### src/rtl/cla_pipe_adder_if.sv
`timescale 1ns/1ps
// cla_pipe_adder_if: operand stream in, result stream out for the pipelined CLA.
// The master drives operands and consumes results; the slave is the adder.
interface cla_pipe_adder_if #(
    parameter int WIDTH = 16
);
    logic             in_valid;
    logic             in_ready;
    logic [WIDTH-1:0] a;
    logic [WIDTH-1:0] b;
    logic             c_in;
    logic             sub;
    logic             out_valid;
    logic             out_ready;
    logic [WIDTH-1:0] sum;
    logic             c_out;
    logic             ovf;
    logic             zero;

    modport master (
        output in_valid, a, b, c_in, sub, out_ready,
        input  in_ready, out_valid, sum, c_out, ovf, zero
    );

    modport slave (
        input  in_valid, a, b, c_in, sub, out_ready,
        output in_ready, out_valid, sum, c_out, ovf, zero
    );
endinterface

### src/rtl/cla_pipe_adder.sv
`timescale 1ns/1ps
// cla_pipe_adder: pipelined carry-lookahead adder/subtractor on a valid/ready
// stream. One GROUP-bit lookahead group is resolved per stage; the group carry
// is registered between stages, so latency is WIDTH/GROUP cycles at one beat
// per cycle. Optional macro CLA_PIPE_SAT_EN clamps overflowing results to the
// signed limit; without it the sum wraps.
module cla_pipe_adder #(
    parameter int WIDTH = 16,
    parameter int GROUP = 4
) (
    input logic             clk,
    input logic             rst,
    cla_pipe_adder_if.slave bus
);
    localparam int GSAFE = (GROUP < 1) ? 1 : GROUP;
    localparam int NSTG  = (WIDTH / GSAFE < 1) ? 1 : WIDTH / GSAFE;

    if (GROUP < 1 || (WIDTH % GSAFE) != 0) begin : g_cfg_check
        $error("cla_pipe_adder: WIDTH (%0d) must be a positive multiple of GROUP (%0d)",
               WIDTH, GROUP);
    end

    // One pipeline register. Operand bits still to be added sit LSB-aligned
    // and shift down by GROUP per stage; finished sum slices enter at the top
    // and shift down, so after NSTG stages the sum is fully aligned.
    typedef struct packed {
        logic             valid;
        logic [WIDTH-1:0] a;      // remaining bits of A
        logic [WIDTH-1:0] b;      // remaining bits of effective B (already inverted for sub)
        logic             carry;  // carry into next group; carry out of MSB at the last stage
        logic [WIDTH-1:0] sum;    // finished slices, filling from the top
        logic             ovf;    // meaningful at the last stage only
        logic             zero;   // meaningful at the last stage only
    } stage_t;

    // Group lookahead: every carry is a sum of products of the group's
    // generate/propagate terms and the incoming carry, with no ripple chain.
    // Returns {carry into group MSB, carry out of group, sum slice}.
    function automatic logic [GROUP+1:0] cla_group(
        input logic [GROUP-1:0] x,
        input logic [GROUP-1:0] y,
        input logic             cin
    );
        logic [GROUP-1:0] g;
        logic [GROUP-1:0] p;
        logic [GROUP:0]   gg;  // gg[0] = cin, gg[j+1] = g[j]
        logic [GROUP:0]   c;
        logic             term;
        g     = x & y;
        p     = x ^ y;
        gg    = {g, cin};
        c     = '0;
        c[0]  = cin;
        for (int i = 0; i < GROUP; i++) begin
            for (int j = 0; j <= i + 1; j++) begin
                term = gg[j];
                for (int m = j; m <= i; m++) begin
                    term = term & p[m];
                end
                c[i+1] = c[i+1] | term;
            end
        end
        return {c[GROUP-1], c[GROUP], p ^ c[GROUP-1:0]};
    endfunction

    stage_t           stg_q [NSTG];
    stage_t           stg_d [NSTG];
    stage_t           src;
    logic [GROUP+1:0] grp;
    logic [WIDTH-1:0] sum_next;
    logic             advance;

    // A single stall line: everything moves unless a result is waiting.
    assign advance      = !stg_q[NSTG-1].valid || bus.out_ready;
    assign bus.in_ready = advance;

    assign bus.out_valid = stg_q[NSTG-1].valid;
    assign bus.sum       = stg_q[NSTG-1].sum;
    assign bus.c_out     = stg_q[NSTG-1].carry;
    assign bus.ovf       = stg_q[NSTG-1].ovf;
    assign bus.zero      = stg_q[NSTG-1].zero;

    // Next-state of every stage: one lookahead group each, flags at the last.
    always_comb begin
        // NOTE: every variable gets a default before the loop so no path
        // leaves one unassigned, which would otherwise infer a latch.
        src      = '0;
        grp      = '0;
        sum_next = '0;
        for (int k = 0; k < NSTG; k++) begin
            if (k == 0) begin
                src       = '0;
                src.valid = bus.in_valid;
                src.a     = bus.a;
                src.b     = bus.sub ? ~bus.b : bus.b;
                src.carry = bus.sub ? ~bus.c_in : bus.c_in;
            end else begin
                src = stg_q[(k == 0) ? 0 : k - 1];
            end

            grp      = cla_group(src.a[GROUP-1:0], src.b[GROUP-1:0], src.carry);
            sum_next = src.sum >> GROUP;
            sum_next[WIDTH-1 -: GROUP] = grp[GROUP-1:0];

            stg_d[k]       = '0;
            stg_d[k].valid = src.valid;
            stg_d[k].a     = src.a >> GROUP;
            stg_d[k].b     = src.b >> GROUP;
            stg_d[k].carry = grp[GROUP];

            if (k == NSTG - 1) begin
                stg_d[k].ovf = grp[GROUP+1] ^ grp[GROUP];
`ifdef CLA_PIPE_SAT_EN
                // Overflow only happens with equal operand signs, so A's sign
                // gives the direction of the true result.
                if (stg_d[k].ovf) begin
                    sum_next = src.a[GROUP-1] ? {1'b1, {(WIDTH-1){1'b0}}}
                                              : {1'b0, {(WIDTH-1){1'b1}}};
                end
`endif
                stg_d[k].zero = (sum_next == '0);
            end
            stg_d[k].sum = sum_next;
        end
    end

    // Pipeline registers; the whole pipe advances together or holds together.
    always_ff @(posedge clk or posedge rst) begin
        if (rst) begin
            // NOTE: data fields are cleared along with the valid bits because
            // the last stage drives the result ports, which read zero in reset.
            for (int k = 0; k < NSTG; k++) begin
                stg_q[k] <= '0;
            end
        end else if (advance) begin
            // NOTE: non-blocking so each stage samples its neighbour's old value.
            for (int k = 0; k < NSTG; k++) begin
                stg_q[k] <= stg_d[k];
            end
        end
    end
endmodule

### src/flat_wrapper.sv
// flat-port wrapper written by rule: the top's interface ports become plain ports
module cla_pipe_adder_flat 
#(
    parameter int WIDTH = 16,
    parameter int GROUP = 4
)
  (clk, rst, bus_in_valid, bus_a, bus_b, bus_c_in, bus_sub, bus_out_ready, bus_in_ready, bus_out_valid, bus_sum, bus_c_out, bus_ovf, bus_zero);
  cla_pipe_adder_if #(.WIDTH(WIDTH)) bus_i ();
  input logic clk;
  input logic rst;
  input wire logic [$bits(bus_i.in_valid)-1:0] bus_in_valid;
  input wire logic [$bits(bus_i.a)-1:0] bus_a;
  input wire logic [$bits(bus_i.b)-1:0] bus_b;
  input wire logic [$bits(bus_i.c_in)-1:0] bus_c_in;
  input wire logic [$bits(bus_i.sub)-1:0] bus_sub;
  input wire logic [$bits(bus_i.out_ready)-1:0] bus_out_ready;
  output wire logic [$bits(bus_i.in_ready)-1:0] bus_in_ready;
  output wire logic [$bits(bus_i.out_valid)-1:0] bus_out_valid;
  output wire logic [$bits(bus_i.sum)-1:0] bus_sum;
  output wire logic [$bits(bus_i.c_out)-1:0] bus_c_out;
  output wire logic [$bits(bus_i.ovf)-1:0] bus_ovf;
  output wire logic [$bits(bus_i.zero)-1:0] bus_zero;
  assign bus_i.in_valid = bus_in_valid;
  assign bus_i.a = bus_a;
  assign bus_i.b = bus_b;
  assign bus_i.c_in = bus_c_in;
  assign bus_i.sub = bus_sub;
  assign bus_i.out_ready = bus_out_ready;
  assign bus_in_ready = bus_i.in_ready;
  assign bus_out_valid = bus_i.out_valid;
  assign bus_sum = bus_i.sum;
  assign bus_c_out = bus_i.c_out;
  assign bus_ovf = bus_i.ovf;
  assign bus_zero = bus_i.zero;
  cla_pipe_adder #(.WIDTH(WIDTH), .GROUP(GROUP)) u_core (.clk(clk), .rst(rst), .bus(bus_i));
endmodule
### config.mk
export PLATFORM = asap7
export DESIGN_NAME = cla_pipe_adder_flat
export DESIGN_NICKNAME = d
export VERILOG_FILES = /design/src/rtl/cla_pipe_adder_if.sv /design/src/rtl/cla_pipe_adder.sv /design/src/flat_wrapper.sv
export SDC_FILE = /design/constraint.sdc
export NUM_CORES = 1
export LEC_CHECK = 0
export BUFFER_PORTS_ARGS = -buffer_cell BUFx2_ASAP7_75t_R
export CORE_UTILIZATION = 30
export CORNER = WC
export CTS_CLUSTER_SIZE = 28
export DETAILED_ROUTE_END_ITERATION = 6
export PLACE_DENSITY = 0.6
export REMOVE_ABC_BUFFERS = 1
export SKIP_CTS_REPAIR_TIMING = 1
export SLEW_MARGIN = 30
export SYNTH_ARGS = -nofsm -noshare
export SYNTH_HDL_FRONTEND = slang
export SYNTH_SLANG_ARGS = --single-unit
### constraint.sdc
# times in ps, capacitances in fF
create_clock -name clk -period 1350 [get_ports clk]
set_input_delay 202.5 -clock clk [delete_from_list [all_inputs] [get_ports clk]]
set_output_delay 202.5 -clock clk [all_outputs]
set_load 1 [all_outputs]
==> impl_metrics.py <==
metrics = {
    "status": {
        "status": "finished, final reports clean",
    },
    "cts": {
        "htree_levels": 3,
        "clock_latency_ps": 97,
        "path_clk_slew_ps": 44,
        "clockBufferDepth": 2,
        "cts_tree": "done",
        "cts-root-buf": "BUFx4",
        "cts_sinks": 98,
        "cts_made_buffers": 9,
    },
    "die": {
        "core_area_um2": 225,
        "die_area_um2": 294,
        "die_height_um": 17.1,
        "num_rows": 55,
        "pin_count": 59,
        "start_util_pct": 30.7,
        "die_x_um": 17.1,
    },
    "timing": {
        "whs_ps": 73.7,
        "setup_viol": 0,
        "worst_pin_slew_ps": 203,
        "period_minus_slack_ps": 657,
        "fin_crit_sh_pct": 48.6,
        "hold_viol_final": 0,
        "fin_skew_ps": 7.95,
        "fmax_mhz": 1520,
        "tns_ps": 0,
        "drv_slew": 0,
        "rsz0062_at_grt": "false",
        "slew_headroom_pct": 36.7,
    },
    "cells_and_area": {
        "post-route-util_pct": 35.8,
        "areaGrowthSynthToFinish_pct": 16.7,
        "fin_nets": 621,
        "insertedDiodeCount": 0,
        "instances_no_fill": 682,
        "drive_above_1_share_pct": 31.6,
    },
    "synth": {
        "synth.top_cells.by_count": "DFFASRHQNx1, INVx1, AND2x2",
        "yosysMostFrequentCell": "DFFASRHQNx1",
        "yosys_warnings": 1,
        "synth_cell_types": 21,
        "synth.largest_area_cell": "DFFASRHQNx1",
        "ys_ff_latch": 98,
        "async_reset_ff_share_pct": 100,
        "netlist_top_cells_area": "DFFASRHQNx1, AOI21x1, AND2x2, OA21x2, FAx1",
        "synth-main-ff-cell": "DFFASRHQNx1",
        "avgSynthCellArea_um2": 0.159,
        "syn_area_um2": 68.8,
        "synth_top_area_share_pct": 54.0,
        "synthCells": 432,
        "seq_area_frac_synth_pct": 54.0,
    },
    "detailed_routing": {
        "avgRoutedWirePerCell_um": 1.60,
        "wl_um": 1090,
        "drt.antenna.violating_nets": 0,
        "via_per_inst": 5.55,
        "drt_iter0_markers": 72,
        "drt_pre_antenna_iters": 4,
        "vias": 3784,
        "drcViolationCount": 0,
    },
    "worst_hold_path": {
        "hold_class": "register to register",
        "hp-start": "u_core.stg_d[65]$_DFFE_PP0P_",
    },
    "global_routing": {
        "grt_max_degree": 65,
        "grtUsagem3_pct": 9.10,
        "use_m4_pct": 1.64,
        "top_usage_layer": "M2",
        "grt_pass1_vias": 3678,
        "use_m2_pct": 10.7,
        "grtUsageTotal_pct": 4.77,
        "grt_overflow": 0,
        "grt_pass1_wl_um": 1810,
    },
    "worst_setup_path": {
        "critPathLaunchType": "input port",
        "cp-end-kind": "output pin",
        "cp_max_fo": 64,
        "crit_path_cell_trace": "BUFx2 > NOR2x2 > INVx8 > BUFx2",
        "cpMostUsedCell": "BUFx2",
        "cp.arrival_ps": 454,
        "slowest_stage": "INVx8",
        "critPathLaunch": "bus_out_ready",
        "path_class": "input port to output pin",
        "cp.required_ps": 1148,
        "crit_path_max_incr_delay_ps": 74,
        "reg2reg_from": "u_core.src[19]$_DFFE_PP0P_",
    },
    "power": {
        "finalPower_uw": 287,
        "power_density_nw_per_um2": 3570,
        "vdd_ir_drop_max_uv": 846,
        "power.leakage_nw": 652,
    },
    "job": {
        "max-cap-violations": 0,
    },
    "place": {
        "port_buffers": 58,
        "place_hpwl_um": 781,
        "gp_congestion": 0.529,
        "dp.cells": 662,
    },
}
-- final cells by class --
cell class | instances | area (um2)
clock buffers | 12 | 1.37
clock inverters | 4 | 0.598
fillers | 1110 | 144
inverters | 61 | 2.81
multi-input cells | 233 | 25.2
flip-flops and latches | 98 | 37.1
well taps | 110 | 3.21
tie cells | 98 | 4.29
repair buffers | 66 | 5.67
-- through the flow --
step	area [um2]	setup slack (ps)
final	80.3	693
after global placement	77.2	696
after floorplan	69.3	588
after detailed placement	77.2	683
after CTS	79.2	707
after global routing	80.3	681
-- where the power goes --
part           switching [mW]  internal [mW]
registers              0.0159          0.110
clock network          0.0230         0.0158
logic                  0.0607         0.0604
total                  0.0995          0.186
-- state kept, by name, indices dropped and copies added (netlist names) --
name and flops:
u_core.bus.out_valid 1, u_core.bus.ovf 1, u_core.src 22, u_core.bus.c_out 1
u_core.bus.sum 16, u_core.bus.zero 1, u_core.stg_q 18, u_core.stg_d 38
-- final timing paths --
check                                                end  slack (ps)  cells after the start
setup reg to reg             u_core.bus.zero$_DFFE_PP0P_         755                     11
min in group asynchronous   u_core.stg_d[90]$_DFFE_PP0P_         110                      2
hold / removal                u_core.src[13]$_DFFE_PP0P_          74                      1
setup / recovery                            bus_in_ready         693                      4
max in group asynchronous  u_core.stg_q[178]$_DFFE_PP0P_        1005                      5
hold reg to reg               u_core.src[13]$_DFFE_PP0P_          74                      1
-- cells by family after synthesis --
group                      Yosys count  share of synthesized area [%]
and+or+nand+nor                    102                           13.2
adders and majority gates           16                           4.74
AOI/OAI and AO/OA                   97                           14.5
DFF                                 98                           54.0
xor gates and xnor gates            18                           4.19
buffers and inverters              100                           9.34
other                                1                         0.0635
-- layout by cell type (no fill, tap or decap) --
| cell type | netlist | routed |
|---|---|---|
| INVx3 | 1 | 1 |
| BUFx2 | 22 | 60 |
| NOR2x2 | 1 | 1 |
| CKINVDCx5p33 | 0 | 1 |
| NAND2x1 | 35 | 35 |
| AO21x1 | 28 | 28 |
| INVx4 | 0 | 2 |
| BUFx8 | 0 | 1 |
| OA21x2 | 34 | 34 |
| INVx6 | 0 | 1 |
| BUFx4 | 0 | 9 |
| XOR2x2 | 17 | 17 |
| AND2x2 | 44 | 44 |
| DFFASRHQNx1 | 98 | 98 |
| NOR2x1 | 18 | 18 |
| FAx1 | 16 | 16 |
| XNOR2x2 | 1 | 1 |
| TIEHIx1 | 1 | 98 |
| INVx8 | 0 | 1 |
| INVx1 | 60 | 59 |
| BUFx16f | 0 | 1 |
| AO32x1 | 1 | 1 |
| AND5x1 | 1 | 1 |
| BUFx10 | 0 | 1 |
| AND4x1 | 3 | 3 |
| BUFx3 | 12 | 3 |
| AOI21x1 | 34 | 34 |
| BUFx12f | 3 | 3 |
-- metal layers --
layer	vias up	wire, um
M7	-	0
M6	0	0
M5	0	43
M4	42	76
M3	149	536
M2	2147	437
M1	1446	-
-- critical path, delay by kind of cell --
kind,cells,cell delay (ps)
buf+inv,3,160
simple gates,1,61
Note: power is estimated with default switching activity, not from simulation.
